**src/rtl/ppu_pkg.sv**
```systemverilog
// rtl/ppu_pkg.sv - shared PPU widths and opcode encoding
package ppu_pkg;

    localparam int OP_SIZE   = 3;
    localparam int PPU_WORD  = 32;
    localparam int PPU_DEPTH = 8;

    typedef enum logic [OP_SIZE-1:0] {
        OP_ADD   = 3'd0,
        OP_SUB   = 3'd1,
        OP_MUL   = 3'd2,
        OP_MAC   = 3'd3,
        OP_MIN   = 3'd4,
        OP_MAX   = 3'd5,
        OP_RELU  = 3'd6,
        OP_SHIFT = 3'd7
    } ppu_op_e;

endpackage

```
**src/rtl/ppu_sync_fifo.sv**
```systemverilog
// rtl/ppu_sync_fifo.sv - synchronous FIFO, head read from storage registers
module ppu_sync_fifo #(
    parameter int  W     = 8,
    parameter int  DEPTH = 8,
    localparam int CW    = $clog2(DEPTH + 1),
    localparam int AW    = $clog2(DEPTH)
) (
    input  logic          clk_i,
    input  logic          rst_ni,
    input  logic          push_i,
    input  logic [W-1:0]  push_data_i,
    input  logic          pop_i,
    output logic [W-1:0]  pop_data_o,
    output logic [CW-1:0] count_o,
    output logic          full_o,
    output logic          empty_o
);

    logic [W-1:0]  mem [DEPTH];
    logic [AW-1:0] wr_ptr;
    logic [AW-1:0] rd_ptr;
    logic [CW-1:0] count_q;
    logic          do_push;
    logic          do_pop;

    assign full_o  = (count_q == CW'(DEPTH));
    assign empty_o = (count_q == '0);
    assign do_push = push_i && !full_o;
    assign do_pop  = pop_i && !empty_o;
    assign count_o = count_q;

    // Head is masked so an empty FIFO never shows stale storage.
    assign pop_data_o = empty_o ? '0 : mem[rd_ptr];

    always_ff @(posedge clk_i) begin
        if (do_push) begin
            mem[wr_ptr] <= push_data_i;
        end
    end

    // DEPTH is a power of two, so pointers wrap by natural overflow.
    always_ff @(posedge clk_i or negedge rst_ni) begin
        if (!rst_ni) begin
            wr_ptr  <= '0;
            rd_ptr  <= '0;
            count_q <= '0;
        end else begin
            if (do_push) begin
                wr_ptr <= wr_ptr + AW'(1);
            end
            if (do_pop) begin
                rd_ptr <= rd_ptr + AW'(1);
            end
            case ({do_push, do_pop})
                2'b10:   count_q <= count_q + CW'(1);
                2'b01:   count_q <= count_q - CW'(1);
                default: count_q <= count_q;
            endcase
        end
    end

endmodule

```
**src/rtl/ppu_result_collector.sv**
```systemverilog
// rtl/ppu_result_collector.sv - pairs PPU results with issue-order opcodes, issues credits
module ppu_result_collector #(
    parameter int  WORD    = ppu_pkg::PPU_WORD,
    parameter int  OP_SIZE = ppu_pkg::OP_SIZE,
    parameter int  DEPTH   = ppu_pkg::PPU_DEPTH,
    localparam int CW      = $clog2(DEPTH + 1)
) (
    input  logic               clk_i,
    input  logic               rst_ni,
    input  logic               issue_i,
    input  logic [OP_SIZE-1:0] issue_op_i,
    output logic               can_issue_o,
    input  logic               ppu_valid_i,
    input  logic [WORD-1:0]    ppu_result_i,
    output logic               out_valid_o,
    input  logic               out_ready_i,
    output logic [WORD-1:0]    out_data_o,
    output logic [OP_SIZE-1:0] out_op_o,
    output logic [CW-1:0]      count_o,
    output logic [CW-1:0]      inflight_o,
    output logic               err_o
);

    localparam int RW = OP_SIZE + WORD;

    logic [CW-1:0]      inflight_q;
    logic [CW-1:0]      res_count;
    logic [CW-1:0]      tag_count;
    logic [CW:0]        used;
    logic [OP_SIZE-1:0] tag_head;
    logic [RW-1:0]      res_head;
    logic               tag_full;
    logic               tag_empty;
    logic               res_full;
    logic               res_empty;
    logic               issue_ok;
    logic               issue_drop;
    logic               result_ok;
    logic               result_spurious;
    logic               out_pop;
    logic               unused_status;

    // Credits count both buffered results and ops still inside the PPU,
    // because the PPU cannot be stalled once an op is issued.
    assign used        = {1'b0, res_count} + {1'b0, inflight_q};
    assign can_issue_o = (used < (CW + 1)'(DEPTH));

    assign issue_ok        = issue_i && can_issue_o;
    assign issue_drop      = issue_i && !can_issue_o;
    assign result_ok       = ppu_valid_i && (inflight_q != '0);
    assign result_spurious = ppu_valid_i && (inflight_q == '0);
    assign out_pop         = out_valid_o && out_ready_i;

    ppu_sync_fifo #(
        .W     (OP_SIZE),
        .DEPTH (DEPTH)
    ) u_tag_fifo (
        .clk_i       (clk_i),
        .rst_ni      (rst_ni),
        .push_i      (issue_ok),
        .push_data_i (issue_op_i),
        .pop_i       (result_ok),
        .pop_data_o  (tag_head),
        .count_o     (tag_count),
        .full_o      (tag_full),
        .empty_o     (tag_empty)
    );

    ppu_sync_fifo #(
        .W     (RW),
        .DEPTH (DEPTH)
    ) u_result_fifo (
        .clk_i       (clk_i),
        .rst_ni      (rst_ni),
        .push_i      (result_ok),
        .push_data_i ({tag_head, ppu_result_i}),
        .pop_i       (out_pop),
        .pop_data_o  (res_head),
        .count_o     (res_count),
        .full_o      (res_full),
        .empty_o     (res_empty)
    );

    assign unused_status = ^{tag_count, tag_full, tag_empty, res_full};

    assign out_valid_o = !res_empty;
    assign out_data_o  = res_head[WORD-1:0];
    assign out_op_o    = res_head[WORD +: OP_SIZE];
    assign count_o     = res_count;
    assign inflight_o  = inflight_q;

    always_ff @(posedge clk_i or negedge rst_ni) begin
        if (!rst_ni) begin
            inflight_q <= '0;
            err_o      <= 1'b0;
        end else begin
            case ({issue_ok, result_ok})
                2'b10:   inflight_q <= inflight_q + CW'(1);
                2'b01:   inflight_q <= inflight_q - CW'(1);
                default: inflight_q <= inflight_q;
            endcase
            if (issue_drop || result_spurious) begin
                err_o <= 1'b1;
            end
        end
    end

endmodule

```
**config.mk**
```make
export PLATFORM = ihp-sg13g2
export DESIGN_NAME = ppu_result_collector
export DESIGN_NICKNAME = d
export VERILOG_FILES = /design/src/rtl/ppu_pkg.sv /design/src/rtl/ppu_sync_fifo.sv /design/src/rtl/ppu_result_collector.sv
export SDC_FILE = /design/constraint.sdc
export NUM_CORES = 1
export LEC_CHECK = 0
export BUFFER_PORTS_ARGS = -buffer_cell sg13g2_buf_1
export CAP_MARGIN = 20
export CELL_PAD_IN_SITES_DETAIL_PLACEMENT = 0
export CELL_PAD_IN_SITES_GLOBAL_PLACEMENT = 1
export CORE_UTILIZATION = 30
export DETAILED_ROUTE_END_ITERATION = 6
export PLACE_DENSITY_LB_ADDON = 0.15
export SETUP_SLACK_MARGIN = 0.4
export SLEW_MARGIN = 0
export SYNTH_ARGS = -nofsm -noshare
export SYNTH_HDL_FRONTEND = slang
export SYNTH_SLANG_ARGS = --single-unit
```
**constraint.sdc**
```tcl
create_clock -name clk_i -period 3.75 [get_ports clk_i]
set_input_delay 0.1875 -clock clk_i [delete_from_list [all_inputs] [get_ports clk_i]]
set_output_delay 0.1875 -clock clk_i [all_outputs]
set_load 0.02 [all_outputs]
```
==> results of run 1 <==
[synth_stat cells (5+ instances only)]
library cell  number  area (µm²)
nor2b_1            5        45.4
mux4_1            76        2900
mux2_1           308        5590
nand2_1           58         421
a221oi_1           5        72.6
dfrbpq_1         329       16100
nor3_1             6        54.4
nor2_1            11        79.8
a21oi_1           47         426
nand3_1           11        99.8
xnor2_1           15         218
buf_4             18         261
inv_1             10        54.4
buf_2             12         109
nand2b_1          41         372
buf_1             70         508
buf_8             18         425
[sequential cells by signal, indices dropped and copies added, names as in the netlist]
signal	flops
u_result_fifo.wr_ptr	3
inflight_o	4
err_o	1
u_result_fifo.rd_ptr	3
u_tag_fifo.count_o	4
u_tag_fifo.mem	24
u_result_fifo.count_o	4
u_result_fifo.mem	280
u_tag_fifo.rd_ptr	3
u_tag_fifo.wr_ptr	3
[per-stage QoR]
stage,instance area [µm²],setup WS [ps]
floorplan,30600,2360
global placement,30400,1600
detailed placement,30400,1570
CTS,33000,1370
global route,33000,1240
finish,33000,1470
[critical path: cells and delay by family (launching register included)]
family | cells | cell delay [ps]
AOI/OAI and AO/OA | 1 | 150
buffers and inverters | 3 | 940
DFF | 1 | 340
muxes | 1 | 290
and+or+nand+nor | 1 | 80
[power by group]
part / switching [W] / internal, W / total (W)
clock: 0.00112 / 0.00225 / 0.00337
combinational: 0.00194 / 0.00252 / 0.00446
sequential: 0.000668 / 0.00714 / 0.00781
total: 0.00373 / 0.0119 / 0.0156
[metal layers]
layer	vias up	part of all wire	GRT usage
Metal3	20	0.47	0.102
Metal4	0	0.0015	0
Metal5	-	0	0
Metal2	3987	0.53	0.137
Metal1	4731	-	-
[area by class of cell]
| class | instances | area [µm²] |
|---|---|---|
| fillers | 5764 | 61000 |
| flip-flops and latches | 329 | 16100 |
| multi-input cells | 621 | 10700 |
| clock buffers | 58 | 2630 |
| tie cells | 304 | 2210 |
| repair buffers | 172 | 1250 |
| inverters | 10 | 54.4 |
| clock inverters | 1 | 5.44 |
[kinds of logic (layout without fill, tap and decap cells)]
group / count (synthesis) / in the layout
AOI/OAI and AO/OA: 58 / 58
xor gates and xnor gates: 18 / 18
buffers and inverters: 132 / 241
DFF: 329 / 329
muxes: 384 / 384
other: 1 / 304
and+or+nand+nor: 161 / 161
[worst paths after layout]
kind                                    startpoint                       end
max in group asynchronous                   rst_ni   u_result_fifo.rd_ptr[1]
min in group asynchronous                   rst_ni     u_tag_fifo.count_o[0]
min                                        issue_i                     err_o
max reg2reg                          inflight_o[3]  u_result_fifo.mem[7][29]
min reg2reg                   u_tag_fifo.rd_ptr[0]      u_tag_fifo.rd_ptr[0]
max                        u_result_fifo.rd_ptr[0]            out_data_o[11]
==> flow_summary.json, run 1 <==
{
  "dp.cells": 1436,
  "seq_area_frac_synth": 0.567,
  "final_cells": 1495,
  "rsz0062_at_grt": "false",
  "final_cell_mix": "329 x dfrbpq_1, 308 x mux2_1, 304 x tiehi",
  "synthToLayoutAreaGrowth_pct": 16.2,
  "routed_wl_um": 52200,
  "dieArea_um2": 117000,
  "drt_pass1_iterations": 4,
  "cts_tree": "built",
  "tap_cells": 0,
  "postCtsHoldBufs": 0,
  "whs_path_depth": 3,
  "drv_cap": 0,
  "rrSetupSlack_ps": 1600,
  "die_x_um": 343,
  "finish.utilization": 0.351,
  "synth_compound_area_frac": 0.0197,
  "drv_slew": 0,
  "grt_max_degree": 9,
  "ys_ff_latch": 329,
  "critPathSlowestCell": "buf_1",
  "ys_warn_count": 1,
  "nets": 1529,
  "drv_fanout": 0,
  "status": "finished, final reports clean",
  "powerDensity_nw_per_um2": 474,
  "syn_inst": 1083,
  "required_ps": 3560,
  "endpoint_kind": "output pin",
  "overflow": 0,
  "drc_errors": 0,
  "synth_ff_type": "dfrbpq_1",
  "final.setup_skew_ps": 5.65,
  "avgRoutedWirePerCell_um": 34.9,
  "hold_ws_ps": 130,
  "synth_comb_area_leader": "multiplexers",
  "path_common_cell": "buf_1",
  "diodes": 0,
  "ctsRootBufferMaster": "buf_16",
  "cts_setup_buffers": 0,
  "peakVddDrop_uv": 3250,
  "fin_crit_ps": 2280,
  "clkLatencyLatePin_ps": 280,
  "syn_avg_cell_area_um2": 26.2,
  "path_class": "reg2out",
  "numCtsBuffers": 51,
  "crit_path_cell_trace": "buf_1 -> buf_1 -> mux4_1 -> nand2_1 -> a21oi_1 -> buf_1",
  "grt_pass1_wl_um": 78200,
  "fin_crit_sh": 0.608,
  "row_count": 81,
  "dpl.hpwl_um": 37200,
  "postRouteAntennaNets": 0,
  "die_h_um": 343,
  "wl_metal2_um": 27500,
  "grt_usage": 0.0590,
  "synthMuxAreaShare": 0.299,
  "io_pins": 86,
  "htree_levels": 3,
  "cts_num_sinks": 329,
  "startpoint_type": "flop",
  "cts_resized": 0,
  "finalPower_w": 0.0156,
  "route.metal3.wl_um": 24600,
  "tns_ps": 0,
  "fmax_ghz": 0.439,
  "synthXorXnorAreaFrac": 0.00920,
  "place_congestion": 0.458,
  "vias": 8738,
  "first_global_vias": 9948,
  "worstMarginPinSlew_ps": 478,
  "drive_gt1_frac": 0.0475,
  "relSlewSlack": 0.810,
  "setup_viol": 0,
  "synthesis.area_um2": 28400,
  "drt_iter0_drc": 277,
  "core_um2": 94100,
  "clockBufferDepth": 3,
  "avgViaCountPerCell": 5.84,
  "max_stage_delay_ps": 450,
  "p_leak_nw": 4040,
  "synthSimpleGateAreaFrac": 0.0506,
  "io_buffers": 85,
  "clkTransAtPathRegs_ps": 30,
  "final_common_cell": "dfrbpq_1",
  "ys_types": 34,
  "hold_path.class": "in2reg",
  "wl_metal4_um": 79,
  "r2r_cells": 7,
  "hold_viol_final": 0,
  "path_max_fanout": 8,
  "arrival_ps": 2090,
  "antenna_found_initial": 0,
  "start_util": 0.302
}
(Power assumes the default switching activity.)
==> run 2: changes to the inputs <==
==> constraint.sdc (replaced) <==
create_clock -name clk_i -period 1.9 [get_ports clk_i]
set_input_delay 0.095 -clock clk_i [delete_from_list [all_inputs] [get_ports clk_i]]
set_output_delay 0.095 -clock clk_i [all_outputs]
set_load 0.02 [all_outputs]
==> run 2 against run 1 <==
Die area unchanged. Utilization is 1.8 points higher. Worst setup slack got worse by 1000 ps. Global-route usage hardly changed. Highest routed layer unchanged. Worst hold slack lost 16 ps. Routed wire length is 0.11% lower. Largest cell class unchanged.
==> flow_summary.json, run 2 (same netlist as run 1, synthesis figures left out) <==
{
  "io_buffers": 85,
  "hold_path.class": "in2reg",
  "grt_pass1_wl_um": 78400,
  "io_pins": 86,
  "hold_end": "u_tag_fifo.mem[7][0]",
  "whs_path_depth": 2,
  "top_register": "u_result_fifo.mem",
  "relSlewSlack": 0.842,
  "rsz0062_at_grt": "true",
  "max_stage_delay_ps": 210,
  "nets": 1593,
  "fill_cells": 5658,
  "drv_slew": 0,
  "grt_max_degree": 9,
  "first_global_vias": 10179,
  "diodes": 0,
  "avgViaCountPerCell": 5.72,
  "multi_input_area_um2": 10800,
  "drv_fanout": 0,
  "finalPower_w": 0.0322,
  "fmax_ghz": 0.700,
  "drive_gt1_frac": 0.142,
  "synthToLayoutAreaGrowth_pct": 22.2,
  "cts_num_sinks": 329,
  "die_h_um": 343,
  "drt_pass1_iterations": 4,
  "antenna_found_initial": 0,
  "place_congestion": 0.461,
  "top_regs": "u_result_fifo.mem (280), u_tag_fifo.mem (24)",
  "clkTransAtPathRegs_ps": 30,
  "critPathBufInv": 4,
  "regArea_um2": 16100,
  "powerDensity_nw_per_um2": 927,
  "largest_reg_flops": 280,
  "clkLatencyLatePin_ps": 280,
  "final.setup_skew_ps": 7.26,
  "place_ws_ps": 116,
  "tns_ps": 0,
  "vias": 8921,
  "clockBufferDepth": 3,
  "worstMarginPinSlew_ps": 397,
  "r2r_cells": 9,
  "status": "finished, final reports clean",
  "critPathSlowestCell": "dfrbpq_2",
  "p_leak_nw": 3980,
  "fin_ws_ps": 472,
  "row_count": 81,
  "core_um2": 94100,
  "overflow": 0,
  "hold_viol_final": 0,
  "drv_cap": 0,
  "peakVddDrop_uv": 8620,
  "dieArea_um2": 117000,
  "htree_levels": 3,
  "final_cell_mix": "320 x dfrbpq_1, 308 x mux2_1, 304 x tiehi",
  "fin_crit_ps": 1430,
  "cts_tree": "built",
  "numCtsBuffers": 51,
  "fin_crit_sh": 0.752,
  "setup_viol": 0,
  "path_max_fanout": 7,
  "avgRoutedWirePerCell_um": 33.4,
  "start_util": 0.302,
  "postRouteAntennaNets": 0,
  "arrival_ps": 1590,
  "dpl.hpwl_um": 37800,
  "r2r-start": "u_result_fifo.count_o[3]",
  "die_x_um": 343,
  "rrSetupSlack_ps": 470,
  "ctsRootBufferMaster": "buf_16",
  "final_common_cell": "dfrbpq_1",
  "routed_wl_um": 52100,
  "tap_cells": 0,
  "drt_iter0_drc": 252,
  "drc_errors": 0,
  "hp-start": "issue_op_i[0]",
  "cp_top_family": "buffers and inverters",
  "startpoint_type": "flop",
  "endpoint_kind": "flop",
  "grt_usage": 0.0585,
  "path_class": "reg2reg",
  "r2r-end": "u_result_fifo.mem[7][8]",
  "hold_ws_ps": 114,
  "crit_path_cell_trace": "nor2b_1 -> a221oi_1 -> buf_2 -> and2_2 -> nand3_1 -> buf_4 -> buf_4 -> buf_2 -> mux2_1",
  "required_ps": 2060
}
==> run 2: cell count changes in the layout (fill, tap and decap cells not counted), sizes merged <==
| cell | delta |
|---|---|
| dlygate4sd3 | +1 |
| buf | +63 |
==> run 2: final cells by class <==
type	instances	area share
sequential	329	0.465
multi-input combinational	621	0.313
timing repair buffer	236	0.0815
clock buffer	58	0.0758
tie	304	0.0636
inverter	10	0.00157
clock inverter	1	0.000157
==> run 2: how the worst max path moves through the flow <==
stage	start	to	slack (ps)	depth (start not counted)
3_3_place_gp	inflight_o[3]	u_result_fifo.mem[1][7]	210	7
4_1_cts	u_result_fifo.count_o[3]	u_result_fifo.mem[7][28]	350	8
6_report	u_result_fifo.count_o[3]	u_result_fifo.mem[7][8]	470	9
2_1_floorplan	u_result_fifo.count_o[1]	u_result_fifo.mem[7][32]	510	10
3_5_place_dp	inflight_o[3]	u_result_fifo.mem[1][26]	120	7
5_1_grt	u_result_fifo.count_o[3]	u_result_fifo.mem[7][8]	370	9
==> run 2: report_power, final <==
part,internal [W],switching [W]
sequential,0.0141,0.00130
combinational,0.00606,0.00406
clock,0.00444,0.00220
==> run 2: per-stage QoR <==
step / utilization / instances / area, µm²
final: 0.369 / 1559 / 34700
after global routing: 0.369 / 1559 / 34700
after CTS: 0.362 / 1534 / 34000
after detailed placement: 0.327 / 1461 / 30800
after global placement: 0.327 / 1461 / 30800
after floorplan: - / 1386 / 30600
==> run 2: what timing repair did <==
action                                 in CTS  in global routing
setup buffers                              13                 25
endpoints found under the hold margin       1                  0
setup endpoints to repair                 273                291
pin swaps                                   1                  4
hold buffers                                1                  0
gates resized for setup                   102                 70
==> run 2: routing by layer <==
metal | track usage | vias up | routed length, µm
Metal1 | - | 4874 | -
Metal2 | 0.137 | 4015 | 27800
Metal3 | 0.100 | 32 | 24200
Metal4 | 0 | 0 | 112
Metal5 | 0 | - | 0
